File: config.mk
export PLATFORM = asap7
export DESIGN_NAME = pal_pad_scheduler
export DESIGN_NICKNAME = d
export VERILOG_FILES = /design/src/rtl/pal_pad_scheduler.sv
export SDC_FILE = /design/constraint.sdc
export NUM_CORES = 1
export LEC_CHECK = 0
export BUFFER_PORTS_ARGS = -buffer_cell BUFx2_ASAP7_75t_R
export CORE_AREA = 0.5 0.5 6.6 9.8
export CORNER = TC
export DETAILED_ROUTE_END_ITERATION = 8
export DIE_AREA = 0 0 7.1 10.3
export HOLD_SLACK_MARGIN = 6.0
export PLACE_DENSITY_LB_ADDON = 0.25
export SLEW_MARGIN = 20
export SYNTH_ARGS = -nofsm -noshare
export SYNTH_HDL_FRONTEND = slang
export SYNTH_SLANG_ARGS = --single-unit
export TNS_END_PERCENT = 10
File: constraint.sdc
# times in ps, capacitances in fF
create_clock -name VCLK -period 500 [get_ports VCLK]
set_input_delay 100 -clock VCLK [delete_from_list [all_inputs] [get_ports VCLK]]
set_output_delay 100 -clock VCLK [all_outputs]
set_load 5 [all_outputs]
File: src/rtl/pal_pad_scheduler.sv
// PAL line-padding sequencer: after a programmable number of VDG rows following field sync,
// holds the VDG clock for a fixed number of synthetic lines with generated sync and luma blank.
module pal_pad_scheduler #(
    parameter int unsigned DELAY_LINES = 24,
    parameter int unsigned PAD_LINES   = 25,
    parameter int unsigned LINE_CLKS   = 227,
    parameter int unsigned HS_WIDTH    = 17,
    localparam int unsigned PLW = (PAD_LINES > 1) ? $clog2(PAD_LINES) : 1
) (
    input  logic           VCLK,
    input  logic           RST,
    input  logic           Format,
    input  logic           HSb,
    input  logic           FSb,
    output logic           CLK_EN,
    output logic           PAD_HS,
    output logic           LUMA_BLANK,
    output logic [PLW-1:0] PAD_LINE,
    output logic           OVERRUN
);

    localparam int unsigned RW = (DELAY_LINES > 1) ? $clog2(DELAY_LINES) : 1;
    localparam int unsigned TW = $clog2(LINE_CLKS);

    localparam logic [RW-1:0]  RowLast = RW'((DELAY_LINES > 0) ? DELAY_LINES - 1 : 0);
    localparam logic [TW-1:0]  TmrLast = TW'(LINE_CLKS - 1);
    localparam logic [TW-1:0]  HsEnd   = TW'(HS_WIDTH);
    localparam logic [PLW-1:0] PadLast = PLW'(PAD_LINES - 1);

    typedef enum logic [1:0] {StWaitFs, StDelay, StPad} state_e;

    state_e         state_q, state_d;
    logic           hs_cur_q, hs_prev_q, fs_cur_q, fs_prev_q;
    logic           hs_fall, fs_fall;
    logic [RW-1:0]  row_cnt_q, row_cnt_d;
    logic [TW-1:0]  line_tmr_q, line_tmr_d;
    logic [PLW-1:0] pad_line_q, pad_line_d;

    logic           clk_en_d, pad_hs_d, luma_blank_d, overrun_d;
    logic [PLW-1:0] pad_line_out_d;

    assign hs_fall = hs_prev_q & ~hs_cur_q;
    assign fs_fall = fs_prev_q & ~fs_cur_q;

    always_ff @(posedge VCLK) begin
        if (RST) begin
            state_q    <= StWaitFs;
            hs_cur_q   <= 1'b1;
            hs_prev_q  <= 1'b1;
            fs_cur_q   <= 1'b1;
            fs_prev_q  <= 1'b1;
            row_cnt_q  <= '0;
            line_tmr_q <= '0;
            pad_line_q <= '0;
            CLK_EN     <= 1'b1;
            PAD_HS     <= 1'b0;
            LUMA_BLANK <= 1'b0;
            PAD_LINE   <= '0;
            OVERRUN    <= 1'b0;
        end else begin
            state_q    <= state_d;
            hs_cur_q   <= HSb;
            hs_prev_q  <= hs_cur_q;
            fs_cur_q   <= FSb;
            fs_prev_q  <= fs_cur_q;
            row_cnt_q  <= row_cnt_d;
            line_tmr_q <= line_tmr_d;
            pad_line_q <= pad_line_d;
            CLK_EN     <= clk_en_d;
            PAD_HS     <= pad_hs_d;
            LUMA_BLANK <= luma_blank_d;
            PAD_LINE   <= pad_line_out_d;
            OVERRUN    <= overrun_d;
        end
    end

    always_comb begin
        state_d    = state_q;
        row_cnt_d  = row_cnt_q;
        line_tmr_d = line_tmr_q;
        pad_line_d = pad_line_q;
        if (Format) begin
            // NTSC bypass aborts anything in flight and ignores sync edges
            state_d    = StWaitFs;
            row_cnt_d  = '0;
            line_tmr_d = '0;
            pad_line_d = '0;
        end else begin
            unique case (state_q)
                StWaitFs: begin
                    if (fs_fall) begin
                        row_cnt_d  = '0;
                        line_tmr_d = '0;
                        pad_line_d = '0;
                        state_d    = (DELAY_LINES == 0) ? StPad : StDelay;
                    end
                end
                StDelay: begin
                    if (fs_fall) begin
                        row_cnt_d = '0;
                    end else if (hs_fall) begin
                        if (row_cnt_q == RowLast) begin
                            state_d    = StPad;
                            row_cnt_d  = '0;
                            line_tmr_d = '0;
                            pad_line_d = '0;
                        end else begin
                            row_cnt_d = row_cnt_q + 1'b1;
                        end
                    end
                end
                StPad: begin
                    if (line_tmr_q == TmrLast) begin
                        line_tmr_d = '0;
                        if (pad_line_q == PadLast) begin
                            state_d    = StWaitFs;
                            pad_line_d = '0;
                        end else begin
                            pad_line_d = pad_line_q + 1'b1;
                        end
                    end else begin
                        line_tmr_d = line_tmr_q + 1'b1;
                    end
                end
                default: state_d = StWaitFs;
            endcase
        end
    end

    // Outputs are registered from next-state values so they line up with the state register
    always_comb begin
        clk_en_d       = (state_d != StPad);
        luma_blank_d   = (state_d == StPad);
        pad_hs_d       = (state_d == StPad) && (line_tmr_d < HsEnd);
        pad_line_out_d = (state_d == StPad) ? pad_line_d : '0;
        overrun_d      = OVERRUN | (!Format && (state_q == StPad) && fs_fall);
    end

endmodule

==> metrics.csv, run 1 <==
stage,metric,value,unit
clock_network,CTS tree,built,
worst_setup_path,crit path cell chain,"INVx2, AND4x1, AO32x2, AO221x1, AO21x1, AND5x1",
layout,multi-input logic area,12.9,µm²
logic_synthesis,register area share after synthesis,38.1,%
sta,Worst slew margin,74.8,%
logic_synthesis,Synth top cells by count,"DFFHQNx1, INVx1, NOR2x1, AO21x1, NAND2x1",
power_and_ir_drop,Clock power frac,35.2,%
clock_network,clk slew on worst S/H paths,33,ps
route,Via-to-Cell Ratio,5.97,
worst_setup_path,Critical-path top delay cell,DFFHQNx1,
clock_network,Post-CTS Setup Bufs,0,
worst_setup_path,CP max stage delay,80,ps
sta,Post-Route Setup TNS,0,ps
sta,Max Slew Vio Count,0,
logic_synthesis,most frequent cell after synthesis,DFFHQNx1,
worst_setup_path,Buf/Inv on CP,1,
clock_network,clock latency at the later pin of the worst-skew pair,52,ps
clock_network,post-cts gate resize count,0,
placed_design,Port Buffer Count,13,
clock_network,CTS Sinks,32,
sta,final worst path period need,316,ps
worst_setup_path,CP Data Required Time,539,ps
run,max-cap violation count,0,
clock_network,htree depth,2,
worst_setup_path,"Max FO, Critical Path",15,
clock_network,Hold Buf Count CTS,0,
logic_synthesis,Cells after Synth,194,
worst_hold_path,Hold Path Class,reg -> reg,
sta,maximum clock rate,3160,MHz
logic_synthesis,"top cells by area, synth","DFFHQNx1, NOR2x1, INVx1",
placed_design,Final Wtd Congestion,0.497,
floorplanning,row cnt,34,
logic_synthesis,Mapped Area,24.5,µm²
layout,# diodes,0,
layout,nets,211,
logic_synthesis,post-synth top area cell,DFFHQNx1,
worst_hold_path,Worst Hold Depth,1,
global_routing,GR Overflow Total,0,
sta,"Hold Vio Cnt, Final",0,
layout,storage element area,9.33,µm²
worst_setup_path,CP top delay family,compound AO/OA/AOI/OAI gates,
worst_setup_path,crit path kind,reg -> reg,
route,first-pass iteration count of the detailed router,3,
route,Wirelength per Cell,1.50,µm
logic_synthesis,Async SR Flop Fraction,0,%
worst_setup_path,CP startpoint kind,flop,
logic_synthesis,Synth Net Count,199,
global_routing,first-pass GRT wire length,690,µm
logic_synthesis,Yosys top cell area share,38.1,%
floorplanning,Starting Density,44.1,%
power_and_ir_drop,total power,0.000128,W
worst_setup_path,worst r2r path cells,6,
sta,Final setup viols,0,
power_and_ir_drop,internal power,0.0000961,W
logic_synthesis,synth unique cells,36,
placed_design,Final HPWL DP,308,µm
floorplanning,DIE AREA,73.1,µm²
status,status,finished clean,
worst_setup_path,critical path arrival,355,ps
worst_setup_path,Setup crit end kind,flop,
floorplanning,die height,10.3,µm
sta,Least-Margin Pin Slew,80.7,ps
route,Residual DRC,0,
power_and_ir_drop,Pwr Density,4690,nW/µm²
sta,clock skew,4.85,ps
route,DRT iter0 DRCs,36,
power_and_ir_drop,sw frac,24.7,%
power_and_ir_drop,Pleak,23.1,nW
worst_setup_path,Crit. path cell count,6,
power_and_ir_drop,Comb power frac,5.0,%
floorplanning,Core Region,55.5,µm²
floorplanning,IO Count,14,
power_and_ir_drop,VDD IR max,1080,µV
global_routing,vias in the first global route,1563,
floorplanning,Die X,7.10,µm
global_routing,total track usage,7.43,%
logic_synthesis,"flops & latches, synth",32,
clock_network,total CTS buffers,5,
clock_network,Max clock buf depth,2,
layout,area grow syn2layout,11.1,%
sta,RSZ-0062 raised after global routing,false,
logic_synthesis,"Warnings, synthesis",1,
route,Post-Route WL,413,µm
logic_synthesis,Mean Syn Cell Area,0.126,µm²
power_and_ir_drop,Seq pwr share,59.8,%
route,final antenna-violating net count,0,
layout,Finished Core Util,49.0,%
sta,period utilization,63.3,%
layout,fillers,312,
clock_network,CTS Root Cell,BUFx2,
power_and_ir_drop,net load switching power,0.0000315,W
logic_synthesis,Main synth FF type,DFFHQNx1,
layout,share of cells above drive strength 1,29.5,%
global_routing,largest net degree at the start of global routing,16,
route,via count,1643,
## metal layers
layer | vias to the layer above | GRT usage, % | routed length (µm)
M7 | - | 0 | 0
M6 | 0 | 0 | 0
M5 | 0 | 2.09 | 7
M4 | 7 | 1.91 | 22
M3 | 61 | 16.9 | 230
M2 | 887 | 14.7 | 154
M1 | 688 | - | -
## metrics by stage
step	std cells	hold WS, ps	area, µm²	setup WS [ps]
floorplan	194	51.9	24.5	221
global placement	267	53.5	26.5	189
detailed placement	267	53.7	26.5	187
CTS	275	53.1	27.2	186
global route	275	54.4	27.2	175
finish	275	52.5	27.2	184
## worst paths after layout
kind / start / to / slack [ps]
worst min register to register: OVERRUN$_SDFF_PP0_ / OVERRUN$_SDFF_PP0_ / 53
worst max-delay path: state_q[0]$_SDFF_PP0_ / PAD_HS$_SDFF_PP0_ / 184
worst min-delay path: OVERRUN$_SDFF_PP0_ / OVERRUN$_SDFF_PP0_ / 53
worst max register to register: state_q[0]$_SDFF_PP0_ / PAD_HS$_SDFF_PP0_ / 184
## registers in the layout, summed over array words and instances, names as in the netlist
register,flops
hs_cur_q,1
fs_cur_q,1
LUMA_BLANK,1
OVERRUN,1
PAD_LINE,5
CLK_EN,1
row_cnt_q,5
hs_prev_q,1
pad_line_q,5
state_q,1
line_tmr_q,8
fs_prev_q,1
PAD_HS,1
## worst register-to-register path: stages, from the launching register on
cell and delay, ps:
DFFHQNx1 80, INVx2 19, AND4x1 42, AO32x2 59
AO221x1 44, AO21x1 19, AND5x1 41
## layout by cell type (no fill, tap or decap), drive strengths merged, types with 2 or more instances in the layout
| master | n |
|---|---|
| AND4 | 6 |
| OAI22 | 2 |
| AO221 | 2 |
| OR5 | 4 |
| NAND2 | 12 |
| BUF | 20 |
| OR4 | 5 |
| DFFHQN | 32 |
| AO21 | 12 |
| AOI21 | 4 |
| AND2 | 10 |
| OAI21 | 3 |
| AND5 | 2 |
| OA21 | 9 |
| NOR3 | 3 |
| AO31 | 2 |
| NOR2 | 16 |
| OR3 | 9 |
| OR2 | 5 |
| OA211 | 3 |
| AO32 | 2 |
| AOI211 | 2 |
| AND3 | 8 |
| INV | 31 |
## kinds of logic after synthesis
logic type,count (synthesis),synth area share (%)
buffers and inverters,38,9.18
AND/OR/NAND/NOR,80,31.3
adder cells (fa/ha/maj),1,0.596
XOR/XNOR,1,0.656
flip-flops,32,38.1
AO/OA/AOI/OAI,42,20.1
## power groups by stage
stage	combinational [W]	clock (W)	sequential [W]
5_1_grt	0.00000675	0.0000479	0.0000763
6_report	0.00000642	0.0000449	0.0000763
2_1_floorplan	0.00000621	0	0.0000795
3_3_place_gp	0.00000642	0	0.0000796
4_1_cts	0.00000644	0.0000456	0.0000763
3_5_place_dp	0.00000643	0	0.0000796
## layout make-up
cell class,count,area share [%]
Clock inverter,1,0.268
Sequential cell,32,34.3
Clock buffer,7,2.20
Timing Repair Buffer,13,3.49
Inverter,30,5.04
Tap cell,68,7.29
Multi-Input combinational cell,124,47.4
(Power assumes the default switching activity.)
==> run 2, diff against run 1 <==
clock period = 320 ps   (was 500 ps; I/O delays follow)
==> metrics.csv, run 2 (synthesis results as in run 1) <==
stage,metric,value,unit,change
sta,"Hold Vio Cnt, Final",0,,unchanged
global_routing,first-pass GRT wire length,682,µm,-1.2%
clock_network,clock latency at the later pin of the worst-skew pair,53,ps,about the same
power_and_ir_drop,net load switching power,0.0000486,W,+54%
clock_network,clk slew on worst S/H paths,33,ps,about the same
clock_network,CTS Root Cell,BUFx2,,
route,Via-to-Cell Ratio,5.87,,-1.8%
floorplanning,Starting Density,44.1,%,unchanged
sta,clock skew,5.59,ps,+0.744 ps
route,Wirelength per Cell,1.44,µm,-4.0%
power_and_ir_drop,total power,0.000219,W,+71%
placed_design,Final Wtd Congestion,0.513,,+3.2%
floorplanning,DIE AREA,73.1,µm²,unchanged
clock_network,CTS Sinks,32,,unchanged
layout,share of cells above drive strength 1,32.1,%,+2.6 points
worst_setup_path,critical path arrival,339,ps,-16 ps
layout,nets,219,,+3.8%
clock_network,Hold Buf Count CTS,0,,unchanged
worst_setup_path,Critical-path top delay cell,DFFHQNx1,,
global_routing,total track usage,7.59,%,+0.16 points
sta,RSZ-0062 raised after global routing,false,,
sta,final worst path period need,295,ps,-20.8 ps
clock_network,htree depth,2,,unchanged
layout,area grow syn2layout,14.9,%,
power_and_ir_drop,Clock power frac,40.4,%,+5.2 points
route,first-pass iteration count of the detailed router,3,,unchanged
floorplanning,IO Count,14,,unchanged
worst_setup_path,crit path cell chain,"INVx1, AND4x2, AO21x1, OR5x1, AND3x1, AND5x1",,
clock_network,total CTS buffers,5,,unchanged
route,DRT iter0 DRCs,18,,-50%
sta,Worst slew margin,76.0,%,+1.2 points
worst_setup_path,Setup crit end kind,flop,,
worst_setup_path,CP Data Required Time,363,ps,-176 ps
layout,"most common cell after layout, fill and taps aside",DFFHQNx1,,
run,max-cap violation count,0,,unchanged
power_and_ir_drop,Pwr Density,7780,nW/µm²,+66%
sta,Final setup viols,0,,unchanged
sta,Post-Route Setup TNS,0,ps,unchanged
sta,Max Slew Vio Count,0,,unchanged
route,via count,1660,,+1.0%
route,Post-Route WL,408,µm,-1.2%
power_and_ir_drop,Pleak,24.9,nW,+7.8%
route,final antenna-violating net count,0,,unchanged
floorplanning,Core Region,55.5,µm²,unchanged
placed_design,Port Buffer Count,13,,unchanged
route,Residual DRC,0,,unchanged
layout,max reg flops,8,,unchanged
global_routing,vias in the first global route,1599,,+2.3%
placed_design,Final HPWL DP,313,µm,+1.6%
global_routing,GR Overflow Total,0,,unchanged
floorplanning,die height,10.3,µm,unchanged
sta,period utilization,92.3,%,+29 points
clock_network,post-cts gate resize count,0,,unchanged
layout,# diodes,0,,unchanged
worst_setup_path,CP max stage delay,73,ps,-7 ps
layout,most frequent cells in the layout,"DFFHQNx1, INVx1, BUFx2, NOR2x1, AO21x1",,
power_and_ir_drop,internal power,0.000170,W,+77%
floorplanning,row cnt,34,,unchanged
sta,maximum clock rate,3380,MHz,+7.0%
worst_hold_path,Hold Path Class,in -> reg,,
clock_network,Post-CTS Setup Bufs,0,,unchanged
sta,Least-Margin Pin Slew,76.7,ps,-3.99 ps
floorplanning,Die X,7.10,µm,unchanged
layout,Top reg by flops,line_tmr_q,,
worst_setup_path,worst r2r path cells,6,,unchanged
power_and_ir_drop,VDD IR max,1820,µV,+69%
clock_network,Max clock buf depth,2,,unchanged
global_routing,largest net degree at the start of global routing,12,,-4
worst_setup_path,crit path kind,reg -> reg,,
power_and_ir_drop,Seq pwr share,54.3,%,-5.5 points
worst_hold_path,Worst Hold Depth,2,,+1
power_and_ir_drop,Comb power frac,5.3,%,+0.3 points
worst_setup_path,"Max FO, Critical Path",8,,-7
worst_setup_path,CP startpoint kind,flop,,
status,status,finished clean,,
power_and_ir_drop,sw frac,22.2,%,-2.5 points
clock_network,CTS tree,built,,
run 2: changes by cell type in the layout (fill, tap and decap cells not counted):
cell,before,now
BUFx10,0,2
INVx3,2,1
BUFx3,0,8
BUFx4f,2,1
run 2: final cells by class:
type                    count  area, µm²
fillers                   309       27.4
multi-input cells         124       12.9
flip-flops and latches     32       9.33
well taps                  68       1.98
repair buffers             21       1.65
inverters                  30       1.37
clock buffers               8      0.889
run 2: worst max-delay path: cells and delay by family, from the launching register on:
| kind | cells | cell delay [ps] |
|---|---|---|
| and+or+nand+nor | 4 | 143 |
| AOI/OAI and AO/OA | 1 | 42 |
| DFF | 1 | 73 |
| buffers and inverters | 1 | 28 |
run 2: worst paths after layout:
check,from,endpoint,slack (ps)
setup / recovery,line_tmr_q[1]$_SDFF_PP0_,PAD_HS$_SDFF_PP0_,25
hold reg to reg,OVERRUN$_SDFF_PP0_,OVERRUN$_SDFF_PP0_,53
hold / removal,FSb,fs_cur_q$_SDFF_PP1_,28
setup reg to reg,line_tmr_q[1]$_SDFF_PP0_,PAD_HS$_SDFF_PP0_,25
run 2: per-layer routing:
layer	vias to the layer above	wire length (µm)	track usage, %
M2	880	149	14.4
M1	704	-	-
M3	65	229	17.0
M4	11	20	2.26
M5	0	9	2.96
M6	0	0	0
M7	-	0	0
run 2: per-stage QoR:
| stage | util [%] | std cells | area (µm²) | hold WS [ps] | setup slack (ps) |
|---|---|---|---|---|---|
| 3_5_place_dp | 49.0 | 275 | 27.2 | 53.9 | 26.4 |
| 5_1_grt | 50.6 | 283 | 28.1 | 23.3 | 16.9 |
| 2_1_floorplan | - | 194 | 24.5 | 51.9 | 41.3 |
| 3_3_place_gp | 49.0 | 275 | 27.2 | 53.6 | 30.1 |
| 4_1_cts | 50.6 | 283 | 28.1 | 26.9 | 27.8 |
| 6_report | 50.6 | 283 | 28.1 | 28.2 | 24.5 |
run 2: power by group through the flow:
stage / combinational, W / sequential, W / clock [W]
after detailed placement: 0.0000116 / 0.000124 / 0
after CTS: 0.0000116 / 0.000119 / 0.0000898
after global placement: 0.0000117 / 0.000124 / 0
after global routing: 0.0000121 / 0.000119 / 0.0000937
after floorplan: 0.00000969 / 0.000124 / 0
final: 0.0000116 / 0.000119 / 0.0000884
==> run 3, diff against run 2 <==
CELL_PAD_IN_SITES_DETAIL_PLACEMENT = 1   (was default)
CELL_PAD_IN_SITES_GLOBAL_PLACEMENT = 2   (was default)
CORE_AREA = 0.5 0.5 7.1 10.6   (was 0.5 0.5 6.6 9.8)
DIE_AREA = 0 0 7.6 11.1   (was 0 0 7.1 10.3)
==> metrics.csv, run 3 (synthesis results as in run 1) <==
stage,metric,value,unit,change
sta,period utilization,93.4,%,+1.1 points
sta,final setup margin,21.1,ps,-3.45 ps
power_and_ir_drop,VDD IR max,1800,µV,-1.2%
power_and_ir_drop,sw frac,24.1,%,+1.8 points
power_and_ir_drop,Pleak,25.2,nW,+1.1%
worst_setup_path,crit path kind,reg -> reg,,
floorplanning,IO Count,14,,unchanged
power_and_ir_drop,Seq pwr share,54.2,%,about the same
sta,Post-Route Setup TNS,0,ps,unchanged
power_and_ir_drop,Pwr Density,7720,nW/µm²,-0.80%
layout,share of cells above drive strength 1,32.4,%,+0.31 points
layout,Top reg by flops,line_tmr_q,,
worst_setup_path,worst r2r path cells,5,,-1
sta,Final setup viols,0,,unchanged
layout,most frequent cells in the layout,"DFFHQNx1, INVx1, BUFx2, NOR2x1, AO21x1",,
sta,Hold WS,28.7,ps,+0.574 ps
floorplanning,Starting Density,37.5,%,-6.6 points
floorplanning,Die X,7.60,µm,+7.0%
floorplanning,die height,11.1,µm,+7.8%
power_and_ir_drop,Clock power frac,40.5,%,about the same
global_routing,total track usage,7.91,%,+0.32 points
clock_network,CTS tree,built,,
worst_setup_path,"Max FO, Critical Path",11,,+3
worst_setup_path,CP startpoint kind,flop,,
placed_design,Setup Slack @ Placement,27.8,ps,+1.37 ps
worst_setup_path,Critical-path top delay cell,DFFHQNx1,,
route,DRT iter0 DRCs,40,,+22
floorplanning,Core Region,65.3,µm²,+18%
status,status,finished clean,,
route,via count,1740,,+4.8%
route,Residual DRC,0,,unchanged
worst_setup_path,Setup crit end kind,flop,,
sta,final worst path period need,299,ps,+3.45 ps
worst_setup_path,CP Data Required Time,359,ps,-4 ps
route,Wirelength per Cell,1.76,µm,+22%
power_and_ir_drop,Comb power frac,5.3,%,about the same
global_routing,vias in the first global route,1769,,+11%
placed_design,Final HPWL DP,401,µm,+28%
clock_network,Hold Buf Count CTS,0,,unchanged
global_routing,GR Overflow Total,0,,unchanged
route,Via-to-Cell Ratio,6.00,,+2.3%
clock_network,clock latency at the later pin of the worst-skew pair,53,ps,about the same
sta,maximum clock rate,3350,MHz,-1.2%
clock_network,CTS Sinks,32,,unchanged
floorplanning,DIE AREA,84.4,µm²,+15%
clock_network,Max clock buf depth,2,,unchanged
run,max-cap violation count,0,,unchanged
layout,max reg flops,8,,unchanged
sta,Worst slew margin,75.9,%,-0.082 points
route,final antenna-violating net count,0,,unchanged
sta,clock skew,5.37,ps,-0.218 ps
floorplanning,row cnt,37,,+8.8%
sta,RSZ-0062 raised after global routing,false,,
global_routing,largest net degree at the start of global routing,12,,unchanged
worst_setup_path,R2R setup slack,21,ps,-3 ps
power_and_ir_drop,net load switching power,0.0000526,W,+8.4%
clock_network,Post-CTS Setup Bufs,0,,unchanged
clock_network,clk slew on worst S/H paths,36,ps,+3 ps
layout,nets,220,,+0.46%
layout,fillers,427,,+38%
worst_hold_path,Worst Hold Depth,2,,unchanged
sta,"Hold Vio Cnt, Final",0,,unchanged
clock_network,total CTS buffers,5,,unchanged
layout,# diodes,0,,unchanged
worst_hold_path,Hold Path Class,in -> reg,,
route,Post-Route WL,511,µm,+25%
clock_network,htree depth,2,,unchanged
sta,Least-Margin Pin Slew,77.0,ps,+0.262 ps
global_routing,first-pass GRT wire length,821,µm,+20%
route,first-pass iteration count of the detailed router,2,,-1
clock_network,post-cts gate resize count,0,,unchanged
layout,area grow syn2layout,15.9,%,
clock_network,CTS Root Cell,BUFx2,,
layout,"most common cell after layout, fill and taps aside",DFFHQNx1,,
sta,Max Slew Vio Count,0,,unchanged
placed_design,Port Buffer Count,13,,unchanged
power_and_ir_drop,internal power,0.000166,W,-2.3%
worst_setup_path,crit path cell chain,"AND4x1, AO32x2, AO221x1, AO21x1, AND5x1",,
worst_setup_path,critical path arrival,338,ps,about the same
placed_design,Final Wtd Congestion,0.495,,-3.6%
worst_setup_path,CP max stage delay,83,ps,+10 ps
## run 3: cell count changes in the layout (fill, tap and decap cells not counted), sizes merged
cell,change
INV,+1
## run 3: per-stage QoR
stage | total power, W | instance area (µm²) | util, % | std cells
floorplan | 0.000134 | 24.5 | - | 194
global placement | 0.000135 | 27.5 | 42.1 | 282
detailed placement | 0.000135 | 27.5 | 42.1 | 282
CTS | 0.000220 | 28.4 | 43.4 | 290
global route | 0.000223 | 28.4 | 43.4 | 290
finish | 0.000219 | 28.4 | 43.4 | 290
## run 3: per-layer routing
metal  GRT usage (%)  share of wire, %  vias to the layer above  routed length [µm]
M6                 0                 0                        0                   0
M4              1.49               3.5                       21                  18
M1                 -                 -                      706                   -
M5              3.26               3.9                        0                  20
M7                 0                 0                        -                   0
M3              19.1                59                       58                 301
M2              14.1                33                      955                 170
## run 3: power groups by stage
stage	Clock, W	Sequential, W	Combinational (W)
final	0.0000887	0.000119	0.0000116
after global routing	0.0000925	0.000119	0.0000121
after CTS	0.0000898	0.000119	0.0000116
after detailed placement	0	0.000124	0.0000116
after global placement	0	0.000124	0.0000115
after floorplan	0	0.000124	0.00000969
## run 3: worst paths after layout
| kind | from | to |
|---|---|---|
| worst max-delay path | LUMA_BLANK$_SDFF_PP0_ | PAD_HS$_SDFF_PP0_ |
| worst min-delay path | HSb | hs_cur_q$_SDFF_PP1_ |
| worst max register to register | LUMA_BLANK$_SDFF_PP0_ | PAD_HS$_SDFF_PP0_ |
| worst min register to register | OVERRUN$_SDFF_PP0_ | OVERRUN$_SDFF_PP0_ |
## run 3: layout make-up
cell class | instances | area, µm² | area share, %
Clock inverter | 1 | 0.102 | 0.360
Timing Repair Buffer | 22 | 1.74 | 6.12
Sequential cell | 32 | 9.33 | 32.9
Multi-Input combinational cell | 124 | 12.9 | 45.4
Clock buffer | 7 | 0.773 | 2.72
Inverter | 30 | 1.37 | 4.83
Tap cell | 74 | 2.16 | 7.61
## run 3: critical path: cells and delay by family, from the launching register on
family	cells	cell delay [ps]
AOI/OAI and AO/OA	3	111
DFF	1	83
and+or+nand+nor	2	90
